## src/rtl/ucie_ctl_rx_credit_ctrl_if.sv

```systemverilog
// ---------------------------------------------------------------------------
// ucie_ctl_rx_credit_ctrl_if
//
// Bundles the link-state, RX-buffer and credit-return signals of the UCIe
// controller RX credit controller.
//
// Signals (direction seen from the credit controller):
//   i_state_request        in   link-state request, 1 = RX path active
//   i_flit_valid           in   one flit written into the RX buffer
//   i_flit_consumed        in   one flit read out by the protocol layer
//   i_overflow_detected    in   overflow flag raised by the RX buffer
//   i_credit_return_ready  in   credit return path accepts the transfer
//   o_buffer_enable        out  RX buffer write enable
//   o_credit_return_valid  out  credit return transfer pending
//   o_credit_return_count  out  credits carried by the transfer
//   o_overflow_detected    out  sticky overflow / error flag
//   o_occupancy            out  current RX buffer occupancy
//   o_state                out  controller state (00 IDLE, 01 ACTIVE,
//                               10 DRAIN, 11 ERROR)
//
// Credit return handshake: a transfer is offered by raising
// o_credit_return_valid together with o_credit_return_count. Both hold
// stable until a rising clock edge sees valid and i_credit_return_ready
// high together; that edge completes the transfer and valid drops for at
// least one cycle before another transfer is offered. ready may be high
// while valid is low without effect. The one exception is entry to ERROR,
// which withdraws an outstanding offer and abandons it.
//
// Modports: slave = the credit controller, master = the surrounding logic
// (or a testbench) driving the requests and observing the results.
// ---------------------------------------------------------------------------
interface ucie_ctl_rx_credit_ctrl_if #(
  parameter int CNT_W = 5
);
  logic             i_state_request;
  logic             i_flit_valid;
  logic             i_flit_consumed;
  logic             i_overflow_detected;
  logic             i_credit_return_ready;
  logic             o_buffer_enable;
  logic             o_credit_return_valid;
  logic [CNT_W-1:0] o_credit_return_count;
  logic             o_overflow_detected;
  logic [CNT_W-1:0] o_occupancy;
  logic [1:0]       o_state;

  modport master (
    output i_state_request,
    output i_flit_valid,
    output i_flit_consumed,
    output i_overflow_detected,
    output i_credit_return_ready,
    input  o_buffer_enable,
    input  o_credit_return_valid,
    input  o_credit_return_count,
    input  o_overflow_detected,
    input  o_occupancy,
    input  o_state
  );

  modport slave (
    input  i_state_request,
    input  i_flit_valid,
    input  i_flit_consumed,
    input  i_overflow_detected,
    input  i_credit_return_ready,
    output o_buffer_enable,
    output o_credit_return_valid,
    output o_credit_return_count,
    output o_overflow_detected,
    output o_occupancy,
    output o_state
  );
endinterface

```

## src/rtl/ucie_ctl_rx_credit_ctrl.sv

```systemverilog
// ---------------------------------------------------------------------------
// ucie_ctl_rx_credit_ctrl
//
// Sequences the UCIe controller RX buffer and returns flow-control credits
// to the remote transmitter. Buffer occupancy is tracked from the write and
// consume strobes, the buffer is only write-enabled in ACTIVE, and freed
// entries are batched into credit-return transfers. Any overflow (local
// accounting or reported by the buffer) latches the block into ERROR until
// reset.
//
// Ports:
//   i_clk  block clock, rising edge
//   i_rst  asynchronous active-high reset; all outputs read 0 while high
//   bus    ucie_ctl_rx_credit_ctrl_if.slave (requests in, status out)
//
// All outputs come straight from registers. o_state doubles as the FSM
// debug view: 00 IDLE, 01 ACTIVE, 10 DRAIN, 11 ERROR.
//
// Optional build macro UCIE_CTL_RX_CREDIT_TIMEOUT_EN: when defined, a
// partial batch (0 < pending < CREDIT_BATCH) that sits unchanged in ACTIVE
// for TIMEOUT_CYCLES cycles is flushed as one transfer of all pending
// credits. When undefined, ACTIVE only returns full batches and partial
// batches wait for DRAIN.
// ---------------------------------------------------------------------------
module ucie_ctl_rx_credit_ctrl #(
  parameter int BUF_DEPTH      = 16,
  parameter int CNT_W          = 5,
  parameter int CREDIT_BATCH   = 4,
  parameter int TIMEOUT_CYCLES = 32
) (
  input logic                    i_clk,
  input logic                    i_rst,
  ucie_ctl_rx_credit_ctrl_if.slave bus
);

  // Elaboration-time sanity checks on the configuration.
  if (CNT_W < $clog2(BUF_DEPTH + 1)) begin : g_bad_cnt_w
    $error("CNT_W too small for BUF_DEPTH");
  end
  if (CREDIT_BATCH < 1 || CREDIT_BATCH > BUF_DEPTH) begin : g_bad_batch
    $error("CREDIT_BATCH out of range 1..BUF_DEPTH");
  end
  if (TIMEOUT_CYCLES < 1) begin : g_bad_timeout
    $error("TIMEOUT_CYCLES must be at least 1");
  end

  localparam logic [CNT_W-1:0] DEPTH_C = CNT_W'(BUF_DEPTH);
  localparam logic [CNT_W-1:0] BATCH_C = CNT_W'(CREDIT_BATCH);

  typedef enum logic [1:0] {
    ST_IDLE   = 2'b00,
    ST_ACTIVE = 2'b01,
    ST_DRAIN  = 2'b10,
    ST_ERROR  = 2'b11
  } state_t;

  state_t           state;
  logic [CNT_W-1:0] occ;
  logic [CNT_W-1:0] pend;
  logic             ret_valid;
  logic [CNT_W-1:0] ret_count;
  logic             buf_en;
  logic             ovf;

`ifdef UCIE_CTL_RX_CREDIT_TIMEOUT_EN
  localparam int TMR_W = $clog2(TIMEOUT_CYCLES + 1);
  logic [TMR_W-1:0] tmr;
`endif

  // Next-value helpers, only consumed in ACTIVE / DRAIN.
  logic             in_flow;
  logic             overflow_hit;
  logic             accept_consume;
  logic             handshake;
  logic             timeout_fire;
  logic             issue;
  logic [CNT_W-1:0] issue_count;
  logic             valid_next;
  logic [CNT_W-1:0] occ_next;
  logic [CNT_W-1:0] pend_next;

`ifdef UCIE_CTL_RX_CREDIT_TIMEOUT_EN
  assign timeout_fire = (state == ST_ACTIVE) && !ret_valid && (pend != '0) &&
                        (pend < BATCH_C) && (tmr == TMR_W'(TIMEOUT_CYCLES));
`else
  assign timeout_fire = 1'b0;
`endif

  always_comb begin
    in_flow        = (state == ST_ACTIVE) || (state == ST_DRAIN);
    // A write with a simultaneous consume does not grow occupancy, so only
    // an unmatched write into a full buffer counts as local overflow.
    overflow_hit   = in_flow &&
                     ((bus.i_flit_valid && !bus.i_flit_consumed && (occ == DEPTH_C)) ||
                      bus.i_overflow_detected);
    accept_consume = bus.i_flit_consumed && (occ != '0);
    handshake      = ret_valid && bus.i_credit_return_ready;

    // A new offer is decided from the registered pending count; in DRAIN
    // any nonzero remainder goes out regardless of batch size.
    issue       = 1'b0;
    issue_count = '0;
    if (!ret_valid) begin
      if ((state == ST_ACTIVE) && (pend >= BATCH_C)) begin
        issue       = 1'b1;
        issue_count = BATCH_C;
      end else if ((state == ST_DRAIN) && (pend != '0)) begin
        issue       = 1'b1;
        issue_count = pend;
      end else if (timeout_fire) begin
        issue       = 1'b1;
        issue_count = pend;
      end
    end

    // Completing a transfer always forces a low cycle on valid.
    valid_next = handshake ? 1'b0 : (ret_valid || issue);

    occ_next  = occ + CNT_W'(bus.i_flit_valid) - CNT_W'(accept_consume);
    pend_next = pend - (handshake ? ret_count : '0) + CNT_W'(accept_consume);
  end

  always_ff @(posedge i_clk or posedge i_rst) begin
    if (i_rst) begin
      state     <= ST_IDLE;
      occ       <= '0;
      pend      <= '0;
      ret_valid <= 1'b0;
      ret_count <= '0;
      buf_en    <= 1'b0;
      ovf       <= 1'b0;
`ifdef UCIE_CTL_RX_CREDIT_TIMEOUT_EN
      tmr       <= '0;
`endif
    end else begin
      case (state)
        ST_IDLE: begin
          if (bus.i_state_request) begin
            state  <= ST_ACTIVE;
            buf_en <= 1'b1;
          end
        end

        ST_ACTIVE, ST_DRAIN: begin
          if (overflow_hit) begin
            // Counters freeze as they are; any outstanding offer is dropped.
            state     <= ST_ERROR;
            buf_en    <= 1'b0;
            ovf       <= 1'b1;
            ret_valid <= 1'b0;
            ret_count <= '0;
          end else begin
            occ       <= occ_next;
            pend      <= pend_next;
            ret_valid <= valid_next;
            if (issue) begin
              ret_count <= issue_count;
            end else if (!valid_next) begin
              ret_count <= '0;
            end

`ifdef UCIE_CTL_RX_CREDIT_TIMEOUT_EN
            // Count only while a partial batch sits unchanged with nothing
            // in flight; any movement of pending restarts the wait.
            if ((state == ST_ACTIVE) && !ret_valid && !issue && (pend != '0) &&
                (pend < BATCH_C) && (pend_next == pend)) begin
              tmr <= tmr + 1'b1;
            end else begin
              tmr <= '0;
            end
`endif

            if ((state == ST_ACTIVE) && !bus.i_state_request) begin
              state  <= ST_DRAIN;
              buf_en <= 1'b0;
            end else if ((state == ST_DRAIN) && bus.i_state_request) begin
              state  <= ST_ACTIVE;
              buf_en <= 1'b1;
            end else if ((state == ST_DRAIN) && (occ_next == '0) &&
                         (pend_next == '0) && !valid_next) begin
              state <= ST_IDLE;
            end
          end
        end

        ST_ERROR: begin
          // Terminal until reset.
        end
      endcase
    end
  end

  assign bus.o_buffer_enable       = buf_en;
  assign bus.o_credit_return_valid = ret_valid;
  assign bus.o_credit_return_count = ret_count;
  assign bus.o_overflow_detected   = ovf;
  assign bus.o_occupancy           = occ;
  assign bus.o_state               = state;

endmodule

```

## src/flat_wrapper.sv

```systemverilog
// flat-port wrapper written by rule: the top's interface ports become plain ports
module ucie_ctl_rx_credit_ctrl_flat 
#(
  parameter int BUF_DEPTH      = 16,
  parameter int CNT_W          = 5,
  parameter int CREDIT_BATCH   = 4,
  parameter int TIMEOUT_CYCLES = 32
)
  (i_clk, i_rst, bus_i_state_request, bus_i_flit_valid, bus_i_flit_consumed, bus_i_overflow_detected, bus_i_credit_return_ready, bus_o_buffer_enable, bus_o_credit_return_valid, bus_o_credit_return_count, bus_o_overflow_detected, bus_o_occupancy, bus_o_state);
  ucie_ctl_rx_credit_ctrl_if #(.CNT_W(CNT_W)) bus_i ();
  input logic i_clk;
  input logic i_rst;
  input wire logic [$bits(bus_i.i_state_request)-1:0] bus_i_state_request;
  input wire logic [$bits(bus_i.i_flit_valid)-1:0] bus_i_flit_valid;
  input wire logic [$bits(bus_i.i_flit_consumed)-1:0] bus_i_flit_consumed;
  input wire logic [$bits(bus_i.i_overflow_detected)-1:0] bus_i_overflow_detected;
  input wire logic [$bits(bus_i.i_credit_return_ready)-1:0] bus_i_credit_return_ready;
  output wire logic [$bits(bus_i.o_buffer_enable)-1:0] bus_o_buffer_enable;
  output wire logic [$bits(bus_i.o_credit_return_valid)-1:0] bus_o_credit_return_valid;
  output wire logic [$bits(bus_i.o_credit_return_count)-1:0] bus_o_credit_return_count;
  output wire logic [$bits(bus_i.o_overflow_detected)-1:0] bus_o_overflow_detected;
  output wire logic [$bits(bus_i.o_occupancy)-1:0] bus_o_occupancy;
  output wire logic [$bits(bus_i.o_state)-1:0] bus_o_state;
  assign bus_i.i_state_request = bus_i_state_request;
  assign bus_i.i_flit_valid = bus_i_flit_valid;
  assign bus_i.i_flit_consumed = bus_i_flit_consumed;
  assign bus_i.i_overflow_detected = bus_i_overflow_detected;
  assign bus_i.i_credit_return_ready = bus_i_credit_return_ready;
  assign bus_o_buffer_enable = bus_i.o_buffer_enable;
  assign bus_o_credit_return_valid = bus_i.o_credit_return_valid;
  assign bus_o_credit_return_count = bus_i.o_credit_return_count;
  assign bus_o_overflow_detected = bus_i.o_overflow_detected;
  assign bus_o_occupancy = bus_i.o_occupancy;
  assign bus_o_state = bus_i.o_state;
  ucie_ctl_rx_credit_ctrl #(.BUF_DEPTH(BUF_DEPTH), .CNT_W(CNT_W), .CREDIT_BATCH(CREDIT_BATCH), .TIMEOUT_CYCLES(TIMEOUT_CYCLES)) u_core (.i_clk(i_clk), .i_rst(i_rst), .bus(bus_i));
endmodule
```

## config.mk

```make
export PLATFORM = asap7
export DESIGN_NAME = ucie_ctl_rx_credit_ctrl_flat
export DESIGN_NICKNAME = d
export VERILOG_FILES = /design/src/rtl/ucie_ctl_rx_credit_ctrl_if.sv /design/src/rtl/ucie_ctl_rx_credit_ctrl.sv /design/src/flat_wrapper.sv
export SDC_FILE = /design/constraint.sdc
export NUM_CORES = 1
export LEC_CHECK = 0
export BUFFER_PORTS_ARGS = -buffer_cell BUFx2_ASAP7_75t_R
export CORE_MARGIN = 0.75
export CORE_UTILIZATION = 45
export CORNER = WC
export DETAILED_ROUTE_END_ITERATION = 7
export PLACE_DENSITY_LB_ADDON = 0.2
export SLEW_MARGIN = 10
export SYNTH_ARGS = -nofsm -noshare
export SYNTH_HDL_FRONTEND = slang
export SYNTH_SLANG_ARGS = --single-unit
```

## constraint.sdc

```tcl
# times in ps, capacitances in fF
create_clock -name i_clk -period 996 [get_ports i_clk]
set_input_delay 99.6 -clock i_clk [delete_from_list [all_inputs] [get_ports i_clk]]
set_output_delay 99.6 -clock i_clk [all_outputs]
set_load 3 [all_outputs]
```

==> results.json, run 1 <==
{
  "outcome": "finished clean",
  "hp-class": "in2async",
  "wl_m3_um": 208,
  "endpoint_kind": "flop",
  "ant_nets": 0,
  "timing.hold.ws_ps": 37.46,
  "wl_m2_um": 165,
  "cp_max_fo": 9,
  "overflow": 0,
  "ys_warn_count": 1,
  "netlist_area_um2": 23.87,
  "cts_sinks": 20,
  "fin_crit_sh_pct": 77.72,
  "vias_per_cell": 6.512,
  "fin_util_pct": 53.13,
  "worstReg2RegEnd": "u_core.bus.o_state[1]$_DFFE_PP0P_",
  "drc": 0,
  "rsz0062_at_grt": "false",
  "grt_usage_pct": 7.209,
  "yosysSeqAreaShare_pct": 31.77,
  "fmax_ghz": 1.292,
  "sw_frac_of_total_pct": 44.18,
  "place_area_um2": 26.51,
  "grt_pass1_wl_um": 712,
  "yosys_register_bits": 20,
  "dpl_worst_slack_ps": 225.5,
  "m4_length_um": 40,
  "clk_path_buf_depth": 2,
  "max_slew.worst_pin.slew_ps": 204.8,
  "setup_ws_ps": 222.0,
  "final_cell_mix": "INVx1, BUFx2, DFFASRHQNx1, TIEHIx1, NAND2x1",
  "period_minus_slack_ps": 774.0,
  "rr_worst_depth": 13,
  "avgSynthCellArea_um2": 0.1348,
  "synth-async-reset-ratio_pct": 100.0,
  "p_seq_share_pct": 31.1,
  "path_cells": "AND5x2, NOR2x1, OR2x2, AOI21x1, AO21x1, MAJx2, FAx1, XNOR2x1, OR4x1, AND3x2, OR4x1, OR5x1, AO21x2",
  "internal-power_uw": 75.19,
  "r2r_slack_ps": 222,
  "p_comb_share_pct": 63.1,
  "max_cap_violations": 0,
  "syn_inst": 177,
  "synthDistinctLibCells": 37,
  "area_delta_synth_final_pct": 13.07,
  "setup_viol": 0,
  "fillers": 294,
  "clock_latency_ps": 68,
  "worstPathBufferInverterCount": 0,
  "routed_wl_um": 429,
  "drtIter0Drc": 50,
  "drtPass1Iterations": 4,
  "h-tree-depth": 1,
  "finalSetupTns_ps": 0,
  "placementRows": 26,
  "port_buffers": 21,
  "cp-start-kind": "flop",
  "nets": 220,
  "cts_hold_buf": 0,
  "slowest_stage": "DFFASRHQNx1",
  "design_area_um2": 26.99,
  "slew_viol_final": 0,
  "clk_pin_slew_ps": 49,
  "wl_per_cell_um": 1.650,
  "p_leak_nw": 247.0,
  "fp.coreArea_um2": 50.80,
  "grt_max_degree": 21,
  "cts-root-buf": "BUFx2",
  "cp_common_cell": "OR4x1",
  "gp_congestion": 0.5316,
  "dp_hpwl_um": 337.8,
  "crit_required_ps": 1063,
  "hold_viol": 0,
  "cts_tree": "built",
  "clock_skew_ps": 6.739,
  "critPathKind": "reg2reg",
  "synth_ff_type": "DFFASRHQNx1",
  "slew_headroom_pct": 36.00,
  "vias": 1693,
  "cts_resized": 0,
  "die_area_um2": 77.12,
  "start_util_pct": 46.99,
  "critPathTopFamily": "simple AND/OR/NAND/NOR gates",
  "power.density_mw_per_mm2": 5008,
  "p_clk_share_pct": 5.8,
  "critical_path.max_stage_delay_ps": 152,
  "p_switching_uw": 59.71,
  "die_height_um": 8.782,
  "cp_data_arrival_time_ps": 842,
  "die_w_um": 8.782,
  "cts_setup_buffers": 0,
  "grt_pass1_vias": 1587,
  "ios": 22,
  "rr_startpoint": "u_core.bus.o_occupancy[1]$_DFFE_PP0P_",
  "antennaDiodeCount": 0,
  "cts_buffers": 3,
  "drive_above_1_share_pct": 34.62,
  "ir_worst_vdd_v": 0.001053
}
## per-stage QoR
stage               cells  power (mW)
global placement      255      0.1270
floorplan             196      0.1195
global route          260      0.1413
CTS                   258      0.1353
finish                260      0.1352
detailed placement    255      0.1275
## power by group through the flow
stage | Clock [mW] | Combinational [mW] | Sequential, mW
after floorplan | 0 | 0.0841 | 0.0354
after global placement | 0 | 0.0847 | 0.0423
after detailed placement | 0 | 0.0850 | 0.0425
after CTS | 0.00793 | 0.0855 | 0.0419
after global routing | 0.00864 | 0.0897 | 0.0430
final | 0.00783 | 0.0853 | 0.0420
## cells in the mapped netlist (2+ instances only)
| cell | n | area share (%) |
|---|---|---|
| INVx1 | 24 | 4.4 |
| DFFASRHQNx1 | 20 | 32 |
| NAND2x1 | 18 | 6.6 |
| XNOR2x2 | 10 | 6.7 |
| BUFx2 | 9 | 2.7 |
| OA21x2 | 9 | 3.8 |
| OR3x1 | 8 | 2.9 |
| AO21x1 | 6 | 2.2 |
| NOR2x1 | 6 | 2.2 |
| AND2x2 | 5 | 1.8 |
| AND3x1 | 5 | 1.8 |
| AOI21x1 | 5 | 2.4 |
| OAI22x1 | 5 | 3.1 |
| OR2x2 | 5 | 1.8 |
| OR4x1 | 5 | 2.1 |
| XOR2x2 | 5 | 3.4 |
| AO31x2 | 3 | 2.9 |
| FAx1 | 3 | 2.6 |
| OA31x2 | 3 | 2.7 |
| AND5x1 | 2 | 0.98 |
| AO32x1 | 2 | 0.98 |
| BUFx3 | 2 | 0.73 |
| BUFx6f | 2 | 1.2 |
| OR5x1 | 2 | 0.98 |
## routing by layer
metal  part of all wire, %  GRT usage (%)
M2                      38          16.88
M3                      48          13.81
M4                     9.3          2.093
M5                     3.5          2.368
M6                       0              0
M7                       0              0
## kinds of logic (layout without fill, tap and decap cells)
| logic type | after synthesis | in the layout | share of synthesized area [%] |
|---|---|---|---|
| simple gates | 60 | 60 | 24.07 |
| buf+inv | 39 | 51 | 9.835 |
| compound gates | 37 | 37 | 20.22 |
| flops | 20 | 20 | 31.77 |
| xor+xnor | 16 | 16 | 10.81 |
| fa+ha+maj | 4 | 4 | 3.115 |
| other cells | 1 | 20 | 0.1833 |
## sequential cells by signal (all words and copies together) (netlist names)
| register | flops |
|---|---|
| u_core.bus.o_credit_return_count | 5 |
| u_core.bus.o_occupancy | 5 |
| u_core.pend | 5 |
| u_core.bus.o_state | 2 |
| u_core.bus.o_buffer_enable | 1 |
| u_core.bus.o_credit_return_valid | 1 |
| u_core.bus.o_overflow_detected | 1 |
## worst max-delay path by stage
stage                                                      start  cells past startpoint                           endpoint  slack, ps
floorplan           u_core.bus.o_credit_return_valid$_DFFE_PP0P_                     14  u_core.bus.o_state[1]$_DFFE_PP0P_        259
global placement           u_core.bus.o_occupancy[1]$_DFFE_PP0P_                     13  u_core.bus.o_state[1]$_DFFE_PP0P_        233
detailed placement         u_core.bus.o_occupancy[3]$_DFFE_PP0P_                     13  u_core.bus.o_state[1]$_DFFE_PP0P_        225
CTS                        u_core.bus.o_occupancy[3]$_DFFE_PP0P_                     13  u_core.bus.o_state[1]$_DFFE_PP0P_        219
global route               u_core.bus.o_occupancy[1]$_DFFE_PP0P_                     13  u_core.bus.o_state[1]$_DFFE_PP0P_        197
finish                     u_core.bus.o_occupancy[1]$_DFFE_PP0P_                     13  u_core.bus.o_state[1]$_DFFE_PP0P_        222
## area by class of cell
type / count / area (µm²) / area share [%]
clock buffer: 3 / 0.2187 / 0.8104
multi-input combinational: 117 / 13.89 / 51.49
sequential: 20 / 7.582 / 28.09
tap: 52 / 1.516 / 5.619
inverter: 25 / 1.108 / 4.106
tie: 20 / 0.8748 / 3.241
timing repair buffer: 23 / 1.793 / 6.645
Note: power is estimated with default switching activity, not from simulation.
==> run 2: changes to the inputs <==
--- a/config.mk
+++ b/config.mk
@@ -5,6 +5,7 @@
 export SDC_FILE = /design/constraint.sdc
 export NUM_CORES = 1
 export LEC_CHECK = 0
+export ABC_AREA = 1
 export BUFFER_PORTS_ARGS = -buffer_cell BUFx2_ASAP7_75t_R
 export CORE_MARGIN = 0.75
 export CORE_UTILIZATION = 45
==> constraint.sdc (replaced) <==
# times in ps, capacitances in fF
create_clock -name i_clk -period 730 [get_ports i_clk]
set_input_delay 73 -clock i_clk [delete_from_list [all_inputs] [get_ports i_clk]]
set_output_delay 73 -clock i_clk [all_outputs]
set_load 3 [all_outputs]
==> results.json, run 2 <==
{
  "cts_sinks": 20,
  "synth_common_cells": "INVx1, NOR2x1, NAND2x1",
  "clock_latency_ps": 71,
  "synth_top_area_cell": "DFFASRHQNx1",
  "die_height_um": 9.350,
  "outcome": "finished clean",
  "finalSetupTns_ps": 0,
  "placementRows": 28,
  "yosys.area.top_type_share_pct": 27.34,
  "slowest_stage": "DFFASRHQNx1",
  "fmax_ghz": 1.448,
  "final_cell_mix": "INVx1, BUFx2, NOR2x1",
  "die_area_um2": 87.42,
  "critPathKind": "reg2reg",
  "cts_tree": "built",
  "power.density_mw_per_mm2": 8615,
  "clock_skew_ps": 7.076,
  "cts_hold_buf": 0,
  "h-tree-depth": 1,
  "gp_congestion": 0.5377,
  "dp.cells": 326,
  "cts-root-buf": "BUFx2",
  "period_minus_slack_ps": 690.5,
  "globalRoute.busiestLayer": "M2",
  "cp_common_cell": "AOI21x1",
  "ant_nets": 0,
  "synth_ff_type": "DFFASRHQNx1",
  "drtIter0Drc": 29,
  "endpoint_kind": "flop",
  "yosysSeqAreaShare_pct": 27.34,
  "wl_m2_um": 219,
  "slew_headroom_pct": 57.49,
  "ios": 22,
  "grt_max_degree": 21,
  "p_leak_nw": 272.9,
  "vias": 2000,
  "port_buffers": 21,
  "p_clk_share_pct": 5.5,
  "avgSynthCellArea_um2": 0.1180,
  "p_comb_share_pct": 75.1,
  "m4_length_um": 22,
  "max_cap_violations": 0,
  "drc": 0,
  "routed_wl_um": 498,
  "synthDistinctLibCells": 28,
  "wl_per_cell_um": 1.495,
  "internal-power_uw": 131.8,
  "slew_viol_final": 0,
  "gr-usage-m2_pct": 18.05,
  "clk_path_buf_depth": 2,
  "ys_warn_count": 1,
  "clk_pin_slew_ps": 58,
  "critical_path.max_stage_delay_ps": 124,
  "vias_per_cell": 6.006,
  "hold_viol": 0,
  "final_cells": 333,
  "setup_viol": 0,
  "path_cells": "INVx3, NAND2x2, NOR2x1, NOR2x1, AOI21x1, AOI21x1, AOI21x1, FAx1, NOR2x1, NAND3x1, INVx1, OAI21x1, NOR3x1, NAND2x1, NOR3x1, AOI21x1, NAND2x1, NAND2x1",
  "antennaDiodeCount": 0,
  "grt_pass1_vias": 1829,
  "overflow": 0,
  "synth.most_common_cell": "INVx1",
  "ir_worst_vdd_v": 0.001489,
  "yosys_register_bits": 20,
  "drtPass1Iterations": 2,
  "crit_required_ps": 777,
  "cp_max_fo": 4,
  "grt_pass1_wl_um": 828,
  "cp_data_arrival_time_ps": 738,
  "synth_top_cells_by_area": "DFFASRHQNx1, NOR2x1, NAND2x1",
  "synth-async-reset-ratio_pct": 100.0,
  "nets": 288,
  "grt.m3_usage_pct": 14.33,
  "grtUsagem4_pct": 1.079,
  "syn_inst": 235,
  "timing.hold.ws_ps": 45.36,
  "sw_frac_of_total_pct": 51.81,
  "rsz0062_at_grt": "false",
  "max_slew.worst_pin.slew_ps": 136.0,
  "die_w_um": 9.350,
  "dp_hpwl_um": 414.2,
  "hp-class": "in2reg",
  "netlist_area_um2": 27.73,
  "p_switching_uw": 142.0,
  "cts_buffers": 3,
  "wl_m3_um": 242,
  "p_seq_share_pct": 19.4,
  "fp.coreArea_um2": 59.19,
  "start_util_pct": 46.85,
  "fin_crit_sh_pct": 94.59,
  "drive_above_1_share_pct": 23.83,
  "grt_usage_pct": 7.329,
  "area_delta_synth_final_pct": 14.72,
  "final_common_cell": "INVx1",
  "cp-start-kind": "flop"
}
## run 2: kinds of logic after synthesis
kind of cell / Yosys count / synth area share, %
other: 1 / 0.1577
AOI/OAI and AO/OA: 58 / 22.92
adders and majority gates: 3 / 2.208
buffers and inverters: 61 / 12.20
and+or+nand+nor: 80 / 28.18
DFF: 20 / 27.34
xor gates and xnor gates: 12 / 6.993
## run 2: stage by stage
step	worst slack (ps)	instance area, µm²	util [%]	power, mW
3_3_place_gp	37.72	31.19	52.68	0.2555
4_1_cts	18.08	31.58	53.35	0.2710
5_1_grt	1.362	31.81	53.74	0.2873
2_1_floorplan	21.85	28.56	-	0.2353
3_5_place_dp	27.20	31.19	52.68	0.2555
6_report	39.52	31.81	53.74	0.2741
## run 2: cell type report
class / count / area [µm²]
fillers: 355 / 27.38
multi-input cells: 153 / 16.72
flip-flops and latches: 20 / 7.582
inverters: 45 / 2.056
well taps: 56 / 1.633
clock buffers: 4 / 0.3937
repair buffers: 35 / 2.552
tie cells: 20 / 0.8748
## run 2: path summary, 6_finish.rpt
check | depth (start not counted) | end | slack (ps) | startpoint
worst max-delay path | 18 | u_core.bus.o_state[0]$_DFFE_PP0P_ | 40 | u_core.bus.o_credit_return_valid$_DFFE_PP0P_
worst min-delay path | 3 | u_core.bus.o_state[1]$_DFFE_PP0P_ | 45 | bus_i_state_request
worst max register to register | 18 | u_core.bus.o_state[0]$_DFFE_PP0P_ | 40 | u_core.bus.o_credit_return_valid$_DFFE_PP0P_
worst min register to register | 1 | u_core.bus.o_overflow_detected$_DFFE_PP0P_ | 82 | u_core.bus.o_overflow_detected$_DFFE_PP0P_
max in group asynchronous | 3 | u_core.pend[0]$_DFFE_PP0P_ | 643 | i_rst
min in group asynchronous | 3 | u_core.bus.o_state[1]$_DFFE_PP0P_ | 45 | i_rst
## run 2: power by group through the flow
stage | Sequential [mW] | Clock, mW | Combinational (mW)
5_1_grt | 0.0540 | 0.0161 | 0.217
6_report | 0.0531 | 0.0152 | 0.206
3_5_place_dp | 0.0540 | 0 | 0.202
3_3_place_gp | 0.0539 | 0 | 0.202
2_1_floorplan | 0.0489 | 0 | 0.186
4_1_cts | 0.0532 | 0.0154 | 0.202
## run 2: metal layers
metal,up-vias,part of all wire [%]
M3,77,49
M5,0,2.6
M1,783,-
M4,18,4.4
M7,-,0
M6,0,0
M2,1122,44
## run 2: critical path, delay by kind of cell (launching register included)
family	cells	cell delay [ps]
flip-flops	1	124
AO/OA/AOI/OAI	5	127
adder cells (fa/ha/maj)	1	91
buffers and inverters	2	52
AND/OR/NAND/NOR	10	270
## run 2: what timing repair did
item                       CTS  global route
setup buffers                0             3
setup endpoints to repair    0             1
resized for setup            0             1
==> run 3: changes to the inputs <==
--- a/config.mk
+++ b/config.mk
@@ -8,7 +8,7 @@
 export ABC_AREA = 1
 export BUFFER_PORTS_ARGS = -buffer_cell BUFx2_ASAP7_75t_R
 export CORE_MARGIN = 0.75
-export CORE_UTILIZATION = 45
+export CORE_UTILIZATION = 55
 export CORNER = WC
 export DETAILED_ROUTE_END_ITERATION = 7
 export PLACE_DENSITY_LB_ADDON = 0.2
==> results.json, run 3 (synthesized netlist as in run 2, its figures left out) <==
{
  "outcome": "finished clean",
  "multi_input_area_um2": 16.72,
  "cts_hold_buf": 0,
  "power.density_mw_per_mm2": 8504,
  "rr_worst_depth": 17,
  "drive_above_1_share_pct": 23.36,
  "die_area_um2": 73.96,
  "vias": 1979,
  "clock_latency_ps": 67,
  "ios": 22,
  "p_leak_nw": 267.7,
  "nets": 286,
  "placementRows": 26,
  "clock_skew_ps": 5.977,
  "fp.coreArea_um2": 49.66,
  "slew_headroom_pct": 56.00,
  "crit_required_ps": 776,
  "slew_viol_final": 0,
  "worstHoldEndpoint": "u_core.bus.o_state[1]$_DFFE_PP0P_",
  "drc": 0,
  "final_common_cell": "INVx1",
  "fin_crit_sh_pct": 94.71,
  "totalPowerFinal_uw": 267.1,
  "routed_wl_um": 461,
  "period_minus_slack_ps": 691.4,
  "area_delta_synth_final_pct": 13.25,
  "cp-start-kind": "flop",
  "hold_viol": 0,
  "wl_m2_um": 181,
  "m4_length_um": 35,
  "max_slew.worst_pin.slew_ps": 140.8,
  "fillers": 299,
  "cts_sinks": 20,
  "clk_path_buf_depth": 2,
  "dp_hpwl_um": 390.9,
  "die_height_um": 8.600,
  "final_cell_mix": "INVx1, NOR2x1, BUFx2",
  "grt_usage_pct": 8.345,
  "cp_data_arrival_time_ps": 738,
  "fmax_ghz": 1.446,
  "overflow": 0,
  "antennaDiodeCount": 0,
  "cp_max_fo": 6,
  "wl_per_cell_um": 1.414,
  "vias_per_cell": 6.071,
  "finalSetupTns_ps": 0,
  "hold_start": "bus_i_state_request",
  "cts_tree": "built",
  "critPathKind": "reg2reg",
  "r2r_slack_ps": 39,
  "grt_pass1_vias": 1902,
  "hold_depth": 3,
  "grt_pass1_wl_um": 803,
  "drtIter0Drc": 16,
  "rsz0062_at_grt": "false",
  "seq_area_um2": 7.582,
  "die_w_um": 8.600,
  "max_cap_violations": 0,
  "rr_startpoint": "u_core.bus.o_credit_return_valid$_DFFE_PP0P_",
  "endpoint_kind": "flop",
  "start_util_pct": 55.84,
  "place_area_um2": 31.00,
  "gp_congestion": 0.5434,
  "grt_max_degree": 21,
  "drtPass1Iterations": 3,
  "hp-class": "in2reg",
  "port_buffers": 21,
  "wl_m3_um": 229,
  "design_area_um2": 31.41,
  "worstReg2RegEnd": "u_core.bus.o_state[0]$_DFFE_PP0P_",
  "cts-root-buf": "BUFx2",
  "setup_viol": 0,
  "h-tree-depth": 1,
  "ant_nets": 0,
  "clk_pin_slew_ps": 49,
  "cts_buffers": 3,
  "ir_worst_vdd_v": 0.001794
}
[run 3: cell types whose count changed in the layout (fill, tap and decap cells not counted)]
cell | before | now
INVx2 | 4 | 5
BUFx3 | 0 | 1
BUFx8 | 1 | 0
BUFx2 | 38 | 35
INVx1 | 40 | 39
[run 3: worst max-delay path by stage]
stage / from / to / cells after the start
floorplan: u_core.bus.o_credit_return_valid$_DFFE_PP0P_ / u_core.bus.o_state[0]$_DFFE_PP0P_ / 18
global placement: u_core.bus.o_credit_return_valid$_DFFE_PP0P_ / u_core.bus.o_state[0]$_DFFE_PP0P_ / 17
detailed placement: u_core.bus.o_credit_return_valid$_DFFE_PP0P_ / u_core.bus.o_state[0]$_DFFE_PP0P_ / 19
CTS: u_core.bus.o_occupancy[2]$_DFFE_PP0P_ / u_core.bus.o_state[0]$_DFFE_PP0P_ / 15
global route: u_core.bus.o_occupancy[2]$_DFFE_PP0P_ / u_core.bus.o_state[0]$_DFFE_PP0P_ / 16
finish: u_core.bus.o_credit_return_valid$_DFFE_PP0P_ / u_core.bus.o_state[0]$_DFFE_PP0P_ / 17
[run 3: layout make-up]
type / count / area share (%)
Tap cell: 52 / 4.828
Inverter: 45 / 6.592
Sequential cell: 20 / 24.14
Tie cell: 20 / 2.786
Multi-Input combinational cell: 153 / 53.25
Timing Repair Buffer: 33 / 7.707
Clock buffer: 3 / 0.6964
[run 3: critical path: stages, from the launching register on]
cell,delay [ps]
DFFASRHQNx1,135
INVx3,28
NAND2x2,24
BUFx2,45
OAI21x1,31
NAND2x1,33
NAND2x1,30
FAx1,91
NOR2x1,41
NAND3x1,37
INVx1,24
OAI21x1,17
NOR3x1,26
NAND2x1,28
NOR3x1,22
AOI21x1,23
NAND2x1,17
NAND2x1,16
[run 3: where the power goes]
group / total [mW] / switching [mW] / internal (mW)
sequential: 0.0535 / 0.0138 / 0.0396
clock: 0.0105 / 0.00714 / 0.00334
combinational: 0.203 / 0.118 / 0.0847
total: 0.267 / 0.139 / 0.128
[run 3: per-stage QoR]
| step | instances | hold WS [ps] | worst slack (ps) | util (%) |
|---|---|---|---|---|
| floorplan | 254 | 78.20 | 21.85 | - |
| global placement | 321 | 80.60 | 33.09 | 62.42 |
| detailed placement | 321 | 82.63 | 26.60 | 62.42 |
| CTS | 324 | 48.79 | 19.46 | 62.86 |
| global route | 326 | 46.95 | 5.231 | 63.24 |
| finish | 326 | 50.26 | 38.59 | 63.24 |
[run 3: layer usage]
layer  track usage [%]  up-vias  part of all wire, %
M5               2.714        0                  3.3
M6                   0        0                    0
M7                   0        -                    0
M3               16.81       95                   50
M4               1.538       20                  7.6
M1                   -      778                    -
M2               19.27     1086                   39
[run 3: timing repair]
action | CTS | global route
setup endpoints to repair | 0 | 1
resized for setup | 0 | 2
setup buffers | 0 | 2
